This design was run with a modified .lib file in place of the original IHP SG13G2 PDK's. Gate delays, capacitances and power were changed (see the excerpt below), so these are not the results of the original IHP SG13G2. The PDK's .lef, .gds and wire RC files are unchanged.

File: src/rtl/tdm_demux_2ch_if.sv
// rtl/tdm_demux_2ch_if.sv - serial TDM input and demultiplexed channel outputs of tdm_demux_2ch
interface tdm_demux_2ch_if #(
    parameter int W = 8
);
    logic         din;
    logic         en;
    logic         sync;
    logic [W-1:0] y0;
    logic [W-1:0] y1;
    logic         vld;
    logic         err;
    logic         sel;
    logic         busy;
    logic [1:0]   perr;

    modport master (
        output din, en, sync,
        input  y0, y1, vld, err, sel, busy, perr
    );

    modport slave (
        input  din, en, sync,
        output y0, y1, vld, err, sel, busy, perr
    );
endinterface

File: src/rtl/tdm_demux_2ch.sv
// rtl/tdm_demux_2ch.sv - 2-channel bit-interleaved TDM demultiplexer with frame sync
// Optional per-channel even parity slots enabled by defining TDM_DEMUX_PARITY_EN.
module tdm_demux_2ch #(
    parameter int W = 8
) (
    input  logic            clk,
    input  logic            rst_n,
    tdm_demux_2ch_if.slave  bus
);
    localparam int KW = (W > 2) ? $clog2(W) : 1;
    localparam logic [KW-1:0] K_LAST = KW'(W - 1);

    typedef enum logic [2:0] {IDLE, RX0, RX1, PAR0, PAR1} state_t;

    state_t        state, state_n;
    logic [KW-1:0] k, k_n;
    logic [W-1:0]  sh0, sh0_n, sh1, sh1_n;
    logic [W-1:0]  y0_q, y0_n, y1_q, y1_n;
    logic          vld_q, vld_n, err_q, err_n;
`ifdef TDM_DEMUX_PARITY_EN
    logic          p0, p0_n;
    logic [1:0]    perr_q, perr_n;
`endif

    always_ff @(posedge clk or negedge rst_n) begin
        if (!rst_n) begin
            state <= IDLE;
            k     <= '0;
            sh0   <= '0;
            sh1   <= '0;
            y0_q  <= '0;
            y1_q  <= '0;
            vld_q <= 1'b0;
            err_q <= 1'b0;
`ifdef TDM_DEMUX_PARITY_EN
            p0     <= 1'b0;
            perr_q <= 2'b00;
`endif
        end else begin
            state <= state_n;
            k     <= k_n;
            sh0   <= sh0_n;
            sh1   <= sh1_n;
            y0_q  <= y0_n;
            y1_q  <= y1_n;
            vld_q <= vld_n;
            err_q <= err_n;
`ifdef TDM_DEMUX_PARITY_EN
            p0     <= p0_n;
            perr_q <= perr_n;
`endif
        end
    end

    always_comb begin
        state_n = state;
        k_n     = k;
        sh0_n   = sh0;
        sh1_n   = sh1;
        y0_n    = y0_q;
        y1_n    = y1_q;
        vld_n   = 1'b0;
        err_n   = 1'b0;
`ifdef TDM_DEMUX_PARITY_EN
        p0_n    = p0;
        perr_n  = perr_q;
`endif
        if (bus.en) begin
            if (bus.sync) begin
                // A sync always restarts the frame with this bit as ch0 bit 0;
                // it is only an error when it cuts a frame short.
                err_n    = (state != IDLE);
                state_n  = RX1;
                k_n      = '0;
                sh0_n    = '0;
                sh0_n[0] = bus.din;
                sh1_n    = '0;
            end else begin
                case (state)
                    RX0: begin
                        sh0_n[k] = bus.din;
                        state_n  = RX1;
                    end
                    RX1: begin
                        sh1_n[k] = bus.din;
                        if (k == K_LAST) begin
                            k_n = '0;
`ifdef TDM_DEMUX_PARITY_EN
                            state_n = PAR0;
`else
                            state_n = IDLE;
                            y0_n    = sh0;
                            y1_n    = sh1_n;
                            vld_n   = 1'b1;
`endif
                        end else begin
                            k_n     = k + KW'(1);
                            state_n = RX0;
                        end
                    end
`ifdef TDM_DEMUX_PARITY_EN
                    PAR0: begin
                        p0_n    = bus.din;
                        state_n = PAR1;
                    end
                    PAR1: begin
                        state_n = IDLE;
                        y0_n    = sh0;
                        y1_n    = sh1;
                        vld_n   = 1'b1;
                        perr_n  = {^sh1 ^ bus.din, ^sh0 ^ p0};
                    end
`endif
                    default: ;
                endcase
            end
        end
    end

    assign bus.y0   = y0_q;
    assign bus.y1   = y1_q;
    assign bus.vld  = vld_q;
    assign bus.err  = err_q;
    assign bus.sel  = (state == RX1) || (state == PAR1);
    assign bus.busy = (state != IDLE);
`ifdef TDM_DEMUX_PARITY_EN
    assign bus.perr = perr_q;
`else
    assign bus.perr = 2'b00;
`endif
endmodule

File: src/flat_wrapper.sv
// flat-port wrapper written by rule: the top's interface ports become plain ports
module tdm_demux_2ch_flat 
#(
    parameter int W = 8
)
  (clk, rst_n, bus_din, bus_en, bus_sync, bus_y0, bus_y1, bus_vld, bus_err, bus_sel, bus_busy, bus_perr);
  tdm_demux_2ch_if #(.W(W)) bus_i ();
  input  logic clk;
  input  logic rst_n;
  input wire logic [$bits(bus_i.din)-1:0] bus_din;
  input wire logic [$bits(bus_i.en)-1:0] bus_en;
  input wire logic [$bits(bus_i.sync)-1:0] bus_sync;
  output wire logic [$bits(bus_i.y0)-1:0] bus_y0;
  output wire logic [$bits(bus_i.y1)-1:0] bus_y1;
  output wire logic [$bits(bus_i.vld)-1:0] bus_vld;
  output wire logic [$bits(bus_i.err)-1:0] bus_err;
  output wire logic [$bits(bus_i.sel)-1:0] bus_sel;
  output wire logic [$bits(bus_i.busy)-1:0] bus_busy;
  output wire logic [$bits(bus_i.perr)-1:0] bus_perr;
  assign bus_i.din = bus_din;
  assign bus_i.en = bus_en;
  assign bus_i.sync = bus_sync;
  assign bus_y0 = bus_i.y0;
  assign bus_y1 = bus_i.y1;
  assign bus_vld = bus_i.vld;
  assign bus_err = bus_i.err;
  assign bus_sel = bus_i.sel;
  assign bus_busy = bus_i.busy;
  assign bus_perr = bus_i.perr;
  tdm_demux_2ch #(.W(W)) u_core (.clk(clk), .rst_n(rst_n), .bus(bus_i));
endmodule
File: config.mk
export PLATFORM = ihp-sg13g2
export DESIGN_NAME = tdm_demux_2ch_flat
export DESIGN_NICKNAME = d
export VERILOG_FILES = /design/src/rtl/tdm_demux_2ch_if.sv /design/src/rtl/tdm_demux_2ch.sv /design/src/flat_wrapper.sv
export SDC_FILE = /design/constraint.sdc
export NUM_CORES = 1
export LEC_CHECK = 0
export BUFFER_PORTS_ARGS = -buffer_cell sg13g2_buf_2
export CAP_MARGIN = 20
export CORE_MARGIN = 20
export CORE_UTILIZATION = 50
export CTS_BUF_LIST = sg13g2_buf_8
export DETAILED_ROUTE_END_ITERATION = 12
export LIB_FILES = /design/modified/sg13g2_stdcell_typ_1p20V_25C.lib
export PLACE_DENSITY = 0.82
export SLEW_MARGIN = 40
export SYNTH_ARGS = -nofsm -noshare
export SYNTH_HDL_FRONTEND = slang
export SYNTH_SLANG_ARGS = --single-unit
export TNS_END_PERCENT = 10
File: constraint.sdc
create_clock -name clk -period 2.81 [get_ports clk]
set_input_delay 0.281 -clock clk [delete_from_list [all_inputs] [get_ports clk]]
set_output_delay 0.281 -clock clk [all_outputs]
set_load 0.02 [all_outputs]
File: ihp-sg13g2_excerpts/config.mk
# From ihp-sg13g2/config.mk (excerpt)
# A value set with ?= is a default, which the design's own settings replace.
export DONT_USE_CELLS += \
sg13g2_lgcp_1 \
sg13g2_sighold \
sg13g2_slgcp_1 \
sg13g2_dfrbp_2
export IO_PLACER_V ?= Metal2
export IO_PLACER_H ?= Metal3
export CORE_MARGIN ?= 17.5
export PLACE_DENSITY ?= 0.65
export MIN_ROUTING_LAYER    ?= Metal2
export MAX_ROUTING_LAYER    ?= Metal5
File: ihp-sg13g2_excerpts/tech.lef
# From ihp-sg13g2/lef/sg13g2_tech.lef (excerpt)
LAYER Metal1
  TYPE ROUTING ;
  DIRECTION HORIZONTAL ;
  PITCH 0.42 ;
  WIDTH 0.16 ;
END Metal1
LAYER Metal2
  TYPE ROUTING ;
  DIRECTION VERTICAL ;
  PITCH 0.48 ;
  WIDTH 0.20 ;
END Metal2
LAYER Metal3
  TYPE ROUTING ;
  DIRECTION HORIZONTAL ;
  PITCH 0.42 ;
  WIDTH 0.20 ;
END Metal3
LAYER Metal4
  TYPE ROUTING ;
  DIRECTION VERTICAL ;
  PITCH 0.48 ;
  WIDTH 0.20 ;
END Metal4
LAYER Metal5
  TYPE ROUTING ;
  DIRECTION HORIZONTAL ;
  PITCH 0.42 ;
  WIDTH 0.20 ;
END Metal5
# From ihp-sg13g2/lef/sg13g2_stdcell.lef (excerpt)
SITE CoreSite
  CLASS CORE ;
  SIZE 0.48 BY 3.78 ;
END CoreSite
File: ihp-sg13g2_excerpts/setRC.tcl
# From ihp-sg13g2/setRC.tcl (excerpt)
# Resistance in kohm and capacitance in pF, per um of wire. Final timing uses extracted values instead.
set_layer_rc -layer Metal2 -resistance 2.53519E-03 -capacitance 1.69121E-04
set_layer_rc -layer Metal3 -resistance 1.54329E-03 -capacitance 1.82832E-04
set_layer_rc -layer Metal4 -resistance 6.31424E-04 -capacitance 1.66454E-04
set_layer_rc -layer Metal5 -resistance 6.84051E-04 -capacitance 8.57431E-05
set_wire_rc -signal -resistance 2.07259E-03 -capacitance 1.73072E-04
set_wire_rc -clock -resistance 2.48603E-03 -capacitance 1.44812E-04
File: ihp-sg13g2_excerpts/modified/cells.lib
/* Modified .lib (not the original IHP SG13G2 values) */
/* An excerpt, not the whole library; the values are the modified ones that the flow read. Cells:
   for some kinds of gate, the type with the most total area after synthesis. Some cells of the
   worst setup path after synthesis are included. Some of that path's arcs have their delay table,
   with only the index points near the path's slews and loads. Of an arc's conditions, only those
   that set its delay on the path are kept. The other tables are samples, cut to their first index
   points. Everything else is left out. */
/* /design/modified/sg13g2_stdcell_typ_1p20V_25C.lib (modified) */
library (sg13g2_stdcell_typ_1p20V_25C) {
  delay_model : table_lookup;
  capacitive_load_unit (1,pf);
  leakage_power_unit : "1pW";
  time_unit : "1ns";
  voltage_unit : "1V";
  input_threshold_pct_fall : 50;
  input_threshold_pct_rise : 50;
  nom_voltage : 1.2;
  output_threshold_pct_fall : 50;
  output_threshold_pct_rise : 50;
  slew_lower_threshold_pct_fall : 20;
  slew_lower_threshold_pct_rise : 20;
  slew_upper_threshold_pct_fall : 80;
  slew_upper_threshold_pct_rise : 80;
  power_lut_template (POWER_7x7ds1) {
    variable_1 : input_transition_time;
    variable_2 : total_output_net_capacitance;
  }
  lu_table_template (TIMING_DELAY_7x7ds1) {
    variable_1 : input_net_transition;
    variable_2 : total_output_net_capacitance;
  }
  power_lut_template (passive_POWER_7x1ds1) {
    variable_1 : input_transition_time;
  }
  cell (sg13g2_a21o_1) {
    area : 12.7008;
    cell_leakage_power : 253.274;
    pin (X) {
      direction : "output";
      function : "((A1*A2)+B1)";
      timing () {
        related_pin : "A1";
        timing_sense : positive_unate;
        timing_type : combinational;
        cell_rise (TIMING_DELAY_7x7ds1) {
          index_1 ("0.0186, 0.0966");
          index_2 ("0.001, 0.0234");
          values ( \
            "0.0815764, 0.152975", \
            "0.117809, 0.189334" \
          );
        }
      }
    }
    pin (A1) {
      direction : "input";
      capacitance : 0.00260888;
    }
    pin (A2) {
      direction : "input";
      capacitance : 0.00269505;
    }
    pin (B1) {
      direction : "input";
      capacitance : 0.00252636;
    }
  }
  cell (sg13g2_and3_1) {
    area : 12.7008;
    cell_leakage_power : 291.857;
    pin (X) {
      direction : "output";
      function : "(A*B*C)";
      timing () {
        related_pin : "A";
        timing_sense : positive_unate;
        timing_type : combinational;
        cell_rise (TIMING_DELAY_7x7ds1) {
          index_1 ("0.0186, 0.0966");
          index_2 ("0.001, 0.0234");
          values ( \
            "0.0692233, 0.127441", \
            "0.093709, 0.15232" \
          );
        }
      }
    }
    pin (A) {
      direction : "input";
      capacitance : 0.0019525;
    }
    pin (B) {
      direction : "input";
      capacitance : 0.0019361;
    }
    pin (C) {
      direction : "input";
      capacitance : 0.00194231;
    }
  }
  cell (sg13g2_buf_1) {
    area : 7.2576;
    cell_leakage_power : 120.246;
    pin (X) {
      direction : "output";
      function : "A";
    }
    pin (A) {
      direction : "input";
      capacitance : 0.00181071;
    }
  }
  cell (sg13g2_buf_2) {
    area : 9.072;
    pin (X) {
      direction : "output";
      function : "A";
      timing () {
        related_pin : "A";
        timing_sense : positive_unate;
        timing_type : combinational;
        cell_rise (TIMING_DELAY_7x7ds1) {
          index_1 ("0.0186, 0.0966");
          index_2 ("0.001, 0.0468");
          values ( \
            "0.0409299, 0.0921275", \
            "0.0682611, 0.120248" \
          );
        }
      }
    }
    pin (A) {
      direction : "input";
      capacitance : 0.00209541;
    }
  }
  cell (sg13g2_dfrbpq_1) {
    area : 48.9888;
    cell_leakage_power : 668.776;
    pin (Q) {
      direction : "output";
      function : "IQ";
      timing () {
        related_pin : "CLK";
        timing_sense : non_unate;
        timing_type : rising_edge;
        cell_rise (TIMING_DELAY_7x7ds1) {
          index_1 ("0.0186, 0.0966, 0.174");
          index_2 ("0.001, 0.0234");
          values ( \
            "0.117234, 0.166167", \
            "0.145412, 0.194776", \
            "0.164664, 0.213938" \
          );
        }
      }
    }
    pin (CLK) {
      direction : "input";
      capacitance : 0.00213265;
      internal_power () {
        rise_power (passive_POWER_7x1ds1) {
          index_1 ("0.0186, 0.0966, 0.174");
          values ( \
            "0.00695948, 0.00671611, 0.00673275" \
          );
        }
      }
    }
    pin (D) {
      direction : "input";
      capacitance : 0.00109311;
    }
    pin (RESET_B) {
      direction : "input";
      capacitance : 0.00391673;
    }
    ff (IQ,IQN) {
      clear : "RESET_B'";
      clocked_on : "CLK";
      next_state : "D";
    }
  }
  cell (sg13g2_inv_1) {
    area : 5.4432;
    cell_leakage_power : 64.2633;
    pin (Y) {
      direction : "output";
      function : "!(A)";
    }
    pin (A) {
      direction : "input";
      capacitance : 0.00252336;
    }
  }
  cell (sg13g2_inv_2) {
    area : 7.2576;
    pin (Y) {
      direction : "output";
      function : "!(A)";
      timing () {
        related_pin : "A";
        timing_sense : negative_unate;
        timing_type : combinational;
        cell_fall (TIMING_DELAY_7x7ds1) {
          index_1 ("0.0186, 0.0966");
          index_2 ("0.001, 0.0468");
          values ( \
            "0.0211094, 0.0874336", \
            "0.0417461, 0.143044" \
          );
        }
      }
    }
    pin (A) {
      direction : "input";
      capacitance : 0.00499389;
    }
  }
  cell (sg13g2_mux2_1) {
    area : 18.144;
    cell_leakage_power : 322.704;
    pin (X) {
      direction : "output";
      function : "(!S*A0)+(S*A1)";
      timing () {
        related_pin : "S";
        timing_sense : negative_unate;
        timing_type : combinational;
        when : "(A0 * !A1)";
        cell_fall (TIMING_DELAY_7x7ds1) {
          index_1 ("0.0186, 0.0966");
          index_2 ("0.001, 0.0234");
          values ( \
            "0.156626, 0.231293", \
            "0.194351, 0.268937" \
          );
        }
      }
      internal_power () {
        related_pin : "S";
        rise_power (POWER_7x7ds1) {
          index_1 ("0.0186, 0.0966, 0.174");
          index_2 ("0.001, 0.0234");
          values ( \
            "0.00862293, 0.0089845", \
            "0.00853616, 0.00887939", \
            "0.00850652, 0.00878249" \
          );
        }
      }
    }
    pin (A0) {
      direction : "input";
      capacitance : 0.00189077;
    }
    pin (A1) {
      direction : "input";
      capacitance : 0.00196153;
    }
    pin (S) {
      direction : "input";
      capacitance : 0.00343421;
    }
  }
  cell (sg13g2_nand2_1) {
    area : 7.2576;
    cell_leakage_power : 77.9958;
    pin (Y) {
      direction : "output";
      function : "!(A*B)";
      timing () {
        related_pin : "A";
        timing_sense : negative_unate;
        timing_type : combinational;
        cell_rise (TIMING_DELAY_7x7ds1) {
          index_1 ("0.0186, 0.0966");
          index_2 ("0.001, 0.0234");
          values ( \
            "0.0195375, 0.0746999", \
            "0.0375868, 0.111381" \
          );
        }
      }
    }
    pin (A) {
      direction : "input";
      capacitance : 0.00268391;
    }
    pin (B) {
      direction : "input";
      capacitance : 0.00276965;
    }
  }
  cell (sg13g2_nor2b_1) {
    area : 9.072;
    cell_leakage_power : 134.166;
    pin (Y) {
      direction : "output";
      function : "!(A+!B_N)";
    }
    pin (A) {
      direction : "input";
      capacitance : 0.00242649;
    }
    pin (B_N) {
      direction : "input";
      capacitance : 0.00188072;
    }
  }
  cell (sg13g2_nor4_2) {
    area : 21.7728;
    pin (Y) {
      direction : "output";
      function : "!(A+B+C+D)";
      timing () {
        related_pin : "A";
        timing_sense : negative_unate;
        timing_type : combinational;
        cell_rise (TIMING_DELAY_7x7ds1) {
          index_1 ("0.0186, 0.0966");
          index_2 ("0.001, 0.0468");
          values ( \
            "0.107868, 0.374531", \
            "0.13256, 0.399756" \
          );
        }
      }
    }
    pin (A) {
      direction : "input";
      capacitance : 0.00477987;
    }
    pin (B) {
      direction : "input";
      capacitance : 0.00474524;
    }
    pin (C) {
      direction : "input";
      capacitance : 0.00470781;
    }
    pin (D) {
      direction : "input";
      capacitance : 0.0045932;
    }
  }
  cell (sg13g2_o21ai_1) {
    area : 9.072;
    cell_leakage_power : 164.632;
    pin (Y) {
      direction : "output";
      function : "!((A1+A2)*B1)";
      timing () {
        related_pin : "A1";
        timing_sense : negative_unate;
        timing_type : combinational;
        cell_rise (TIMING_DELAY_7x7ds1) {
          index_1 ("0.0186, 0.0966");
          index_2 ("0.001, 0.0234, 0.039");
          values ( \
            "0.051468, 0.172193, 0.254858", \
            "0.0734182, 0.197145, 0.280027" \
          );
        }
      }
      internal_power () {
        related_pin : "B1";
        rise_power (POWER_7x7ds1) {
          index_1 ("0.0186, 0.0966, 0.174");
          index_2 ("0.001, 0.0234");
          values ( \
            "0.00181245, 0.00236207", \
            "0.00164831, 0.00210947", \
            "0.001807, 0.00195466" \
          );
        }
      }
    }
    pin (A1) {
      direction : "input";
      capacitance : 0.00300068;
    }
    pin (A2) {
      direction : "input";
      capacitance : 0.00297313;
    }
    pin (B1) {
      direction : "input";
      capacitance : 0.00285657;
    }
  }
  cell (sg13g2_or3_1) {
    area : 12.7008;
    cell_leakage_power : 118.265;
    pin (X) {
      direction : "output";
      function : "(A+B+C)";
      timing () {
        related_pin : "A";
        timing_sense : positive_unate;
        timing_type : combinational;
        cell_rise (TIMING_DELAY_7x7ds1) {
          index_1 ("0.0186, 0.0966, 0.174");
          index_2 ("0.001, 0.0234");
          values ( \
            "0.0542274, 0.111045", \
            "0.0885713, 0.145721", \
            "0.111921, 0.169987" \
          );
        }
      }
    }
    pin (A) {
      direction : "input";
      capacitance : 0.00243858;
    }
    pin (B) {
      direction : "input";
      capacitance : 0.00237597;
    }
    pin (C) {
      direction : "input";
      capacitance : 0.0022589;
    }
  }
  cell (sg13g2_tielo) {
    area : 7.2576;
    cell_leakage_power : 53.2202;
    pin (L_LO) {
      direction : "output";
      function : "0";
    }
  }
}
# results with the modified .lib
### The excerpt's cells in the synthesized netlist

Instances and area
* dfrbpq_1: number 38, area of all instances 1861.6 sq um
* mux2_1: number 14, area of all instances 254.0 sq um
* o21ai_1: number 21, area of all instances 190.5 sq um
* nand2_1: number 12, area of all instances 87.1 sq um
* buf_1: number 9, area of all instances 65.3 sq um
* nor2b_1: number 6, area of all instances 54.4 sq um
* a21o_1: number 4, area of all instances 50.8 sq um
* or3_1: number 4, area of all instances 50.8 sq um
* inv_1: number 8, area of all instances 43.5 sq um
* and3_1: number 3, area of all instances 38.1 sq um
* nor4_2: number 1, area of all instances 21.8 sq um
* buf_2: number 1, area of all instances 9.1 sq um
* inv_2: number 1, area of all instances 7.3 sq um
* tielo: number 1, area of all instances 7.3 sq um
* other types (13): number 49, area of all instances 602.3 sq um
* total: number 172, area of all instances 3343.8 sq um

### Worst setup path after synthesis, arc by arc

OpenSTA, ideal clock, no wires.

* kind: input to register
* input arrival: 0.2810 ns

Arc by arc
* buf_2: arc A -> X, transitions rise -> rise, slew at the input 0.0000 ns, load 0.0274 pF, arc delay 0.0638 ns
* inv_2: arc A -> Y, transitions rise -> fall, slew at the input 0.0481 ns, load 0.0240 pF, arc delay 0.0688 ns
* nor4_2: arc A -> Y, transitions fall -> rise, slew at the input 0.0569 ns, load 0.0346 pF, arc delay 0.3161 ns
* buf_8: arc A -> X, transitions rise -> rise, slew at the input 0.3369 ns, load 0.0314 pF, arc delay 0.1228 ns
* mux2_1: arc S -> X, transitions rise -> fall, slew at the input 0.0315 ns, load 0.0011 pF, arc delay 0.1632 ns

* data arrival time: 1.0157 ns
* data required time: 2.7178 ns
* path slack: 1.7021 ns

# results with the modified .lib
==> results_dict.tcl <==
set metrics [dict create \
    clk_path_buf_depth 2 \
    regArea_um2 1860 \
    drt_iter0_drc 116 \
    path_class "flip-flop to flip-flop" \
    multi_input_area_um2 1280 \
    grt_usage_pct 5.53 \
    internal_power_mw 0.709 \
    clockPowerShare_pct 35.9 \
    die-area_um2 14800 \
    fanout_violations 0 \
    pin_count 27 \
    metal3_length_mm 2.34 \
    drt_pass1_iterations 4 \
    die_x_um 122 \
    synth_cells 172 \
    wl_per_cell_um 26.1 \
    p_sw_share_pct 19.4 \
    hold_path_class "flip-flop to flip-flop" \
    detail-route-antenna-nets 0 \
    hold_viol 0 \
    area_delta_synth_final_pct 12.6 \
    worstMarginPinSlew_ns 0.247 \
    synth_area_leaders "dfrbpq_1, mux2_1, o21ai_1" \
    final_layout_size_suffix_gt1_share_pct 20.8 \
    synth_seq_area_share_pct 55.7 \
    fin_ws_ns 1.68 \
    slew_violations 0 \
    max-cap-violations 0 \
    num_rows 20 \
    power.leakage_nw 178 \
    synth_area_um2 3340 \
    ys.flop_type "dfrbpq_1" \
    powerDensity_nw_per_um2 233 \
    place_ws_ns 1.57 \
    crit_fanout 8 \
    setup_viol 0 \
    synth_top_area_share_pct 55.7 \
    fin_skew_ns 0.00207 \
    min_period_over_period_pct 40.1 \
    cts_root_buf "buf_8" \
    start_util_pct 54.2 \
    die_y_um 122 \
    syn-mean-instance-area_um2 19.4 \
    core_area_um2 6170 \
    antenna_found_initial 0 \
    fin_nets 217 \
    clock_latency_ns 0.11 \
    fmax_mhz 887 \
    postCtsSetupBuffers 0 \
    cts-buffers-inserted 9 \
    tns_ns 0 \
    dp_hpwl_mm 4.29 \
    cts_resized 0 \
    crit_required_ns 2.83 \
    taps 0 \
    yosys_warnings 1 \
    metal2Wirelength_mm 3.02 \
    drc 0 \
    gp_congestion 0.490 \
    grt_setup_unrepaired "false" \
    ir_drop_mv 1.39 \
    cp.arrival_ns 1.15 \
    ys_top_cells_by_count "dfrbpq_1, o21ai_1, mux2_1, nand2_1, buf_1" \
    synth.distinct_cells 27 \
    whs_ns 0.217 \
    clock-sinks 38 \
    end_kind "flip-flop" \
    grt_most_used_layer "Metal2" \
    vias_per_cell 6.38 \
    relSlewSlack_pct 90.1 \
    start_kind "flip-flop" \
    gr-total-overflow 0 \
    total_power_mw 0.879 \
    p_comb_share_pct 8.3 \
    outcome "finished clean" \
    clkTransAtPathRegs_ns 0.02 \
    p_seq_share_pct 55.8 \
    portBuffers 24 \
    antennaDiodeCount 0 \
    grt_pass1_wl_mm 8.89 \
    via_count 1353 \
    fillers 296 \
    h-tree-depth 3 \
    synthMostInstantiatedCell "dfrbpq_1" \
    drt_wl_total_mm 5.52 \
    yosys.area.top_type "dfrbpq_1" \
    grt_start_max_net_pins 9 \
    cts_tree "done" \
    metal3_usage_pct 8.29 \
    grt_pass1_vias 1354 \
    ctsHoldBuffers 0 \
    postLayoutCoreUtil_pct 61.0 \
    use_metal4_pct 0 \
    final_period_minus_worst_setup_slack_ns 1.13 \
    p_switching_mw 0.170 \
    route.metal4.wl_um 158 \
    synth_seq_cells 38 \
    use_metal2_pct 14.6 \
]
[power groups by stage]
stage / logic (mW) / registers (mW) / clock network, mW
2_1_floorplan: 0.0511 / 0.490 / 0
3_3_place_gp: 0.0691 / 0.491 / 0
3_5_place_dp: 0.0724 / 0.493 / 0
4_1_cts: 0.0729 / 0.490 / 0.322
5_1_grt: 0.0810 / 0.492 / 0.346
6_report: 0.0731 / 0.490 / 0.315
[layout by cell type, fill, tap and decap left out]
| cell | netlist | routed |
|---|---|---|
| nor3_1 | 3 | 3 |
| and3_1 | 3 | 3 |
| tielo | 1 | 2 |
| or2_1 | 4 | 4 |
| buf_1 | 9 | 16 |
| mux2_1 | 14 | 14 |
| inv_2 | 1 | 1 |
| mux2_2 | 8 | 8 |
| or3_1 | 4 | 4 |
| a22oi_1 | 3 | 3 |
| nor2b_1 | 6 | 6 |
| nand3_1 | 7 | 7 |
| a21oi_1 | 4 | 4 |
| a21o_1 | 4 | 4 |
| dfrbpq_1 | 38 | 38 |
| buf_2 | 1 | 24 |
| buf_8 | 1 | 9 |
| o21ai_1 | 21 | 21 |
| nand2_1 | 12 | 12 |
| and2_1 | 2 | 2 |
| nand3b_1 | 4 | 4 |
| or3_2 | 1 | 1 |
| nand2b_1 | 8 | 8 |
| nor2_1 | 3 | 3 |
| nor4_2 | 1 | 1 |
| inv_1 | 8 | 10 |
[layer usage]
layer | up-vias | part of all wire (%)
Metal1 | 700 | -
Metal5 | - | 0.091
Metal4 | 2 | 2.9
Metal2 | 610 | 55
Metal3 | 41 | 42
[registers in the layout, summed over array words and instances (netlist names)]
| signal | cells |
|---|---|
| u_core.bus.y1 | 8 |
| u_core.sh1 | 7 |
| u_core.bus.y0 | 8 |
| u_core.k | 3 |
| u_core.sh0 | 8 |
| u_core.bus.vld | 1 |
| u_core.bus.err | 1 |
| u_core.state | 2 |
[cells by family after synthesis]
| family | after synthesis | synth area share, % |
|---|---|---|
| simple gates | 58 | 16.7 |
| other cells | 1 | 0.217 |
| flops | 38 | 55.7 |
| buf+inv | 21 | 5.81 |
| mux | 22 | 12.4 |
| compound gates | 32 | 9.28 |
[worst paths after layout]
kind	slack (ns)	endpoint	cells past startpoint	startpoint
worst max register to register	1.68	u_core.bus.y1[2]$_DFFE_PN0P_	5	u_core.k[1]$_DFFE_PN0P_
worst min register to register	0.22	u_core.sh1[3]$_DFFE_PN0P_	2	u_core.sh1[3]$_DFFE_PN0P_
worst max-delay path	1.68	u_core.bus.y1[2]$_DFFE_PN0P_	5	u_core.k[1]$_DFFE_PN0P_
worst min-delay path	0.22	u_core.sh1[3]$_DFFE_PN0P_	2	u_core.sh1[3]$_DFFE_PN0P_
max in group asynchronous	2.07	u_core.bus.y0[0]$_DFFE_PN0P_	4	rst_n
min in group asynchronous	0.34	u_core.k[1]$_DFFE_PN0P_	1	rst_n
[through the flow]
| step | std cells | cell area [um^2] |
|---|---|---|
| finish | 212 | 3760 |
| global route | 212 | 3760 |
| CTS | 212 | 3760 |
| detailed placement | 201 | 3540 |
| global placement | 201 | 3540 |
| floorplan | 173 | 3350 |
[cell type report]
| class | instances | share of cell area (%) |
|---|---|---|
| sequential | 38 | 49.4 |
| clock buffer | 9 | 5.64 |
| clock inverter | 2 | 0.289 |
| tie | 2 | 0.386 |
| inverter | 9 | 1.35 |
| timing repair buffer | 40 | 8.87 |
| multi-input combinational | 112 | 34.0 |
[critical path, cell delays in order (launching register included)]
cell and delay [ns]:
dfrbpq_1 0.17, nand3_1 0.16, nor4_2 0.22, buf_1 0.16, buf_1 0.13, mux2_1 0.20
No activity file was read; power rests on OpenSTA's default activity.
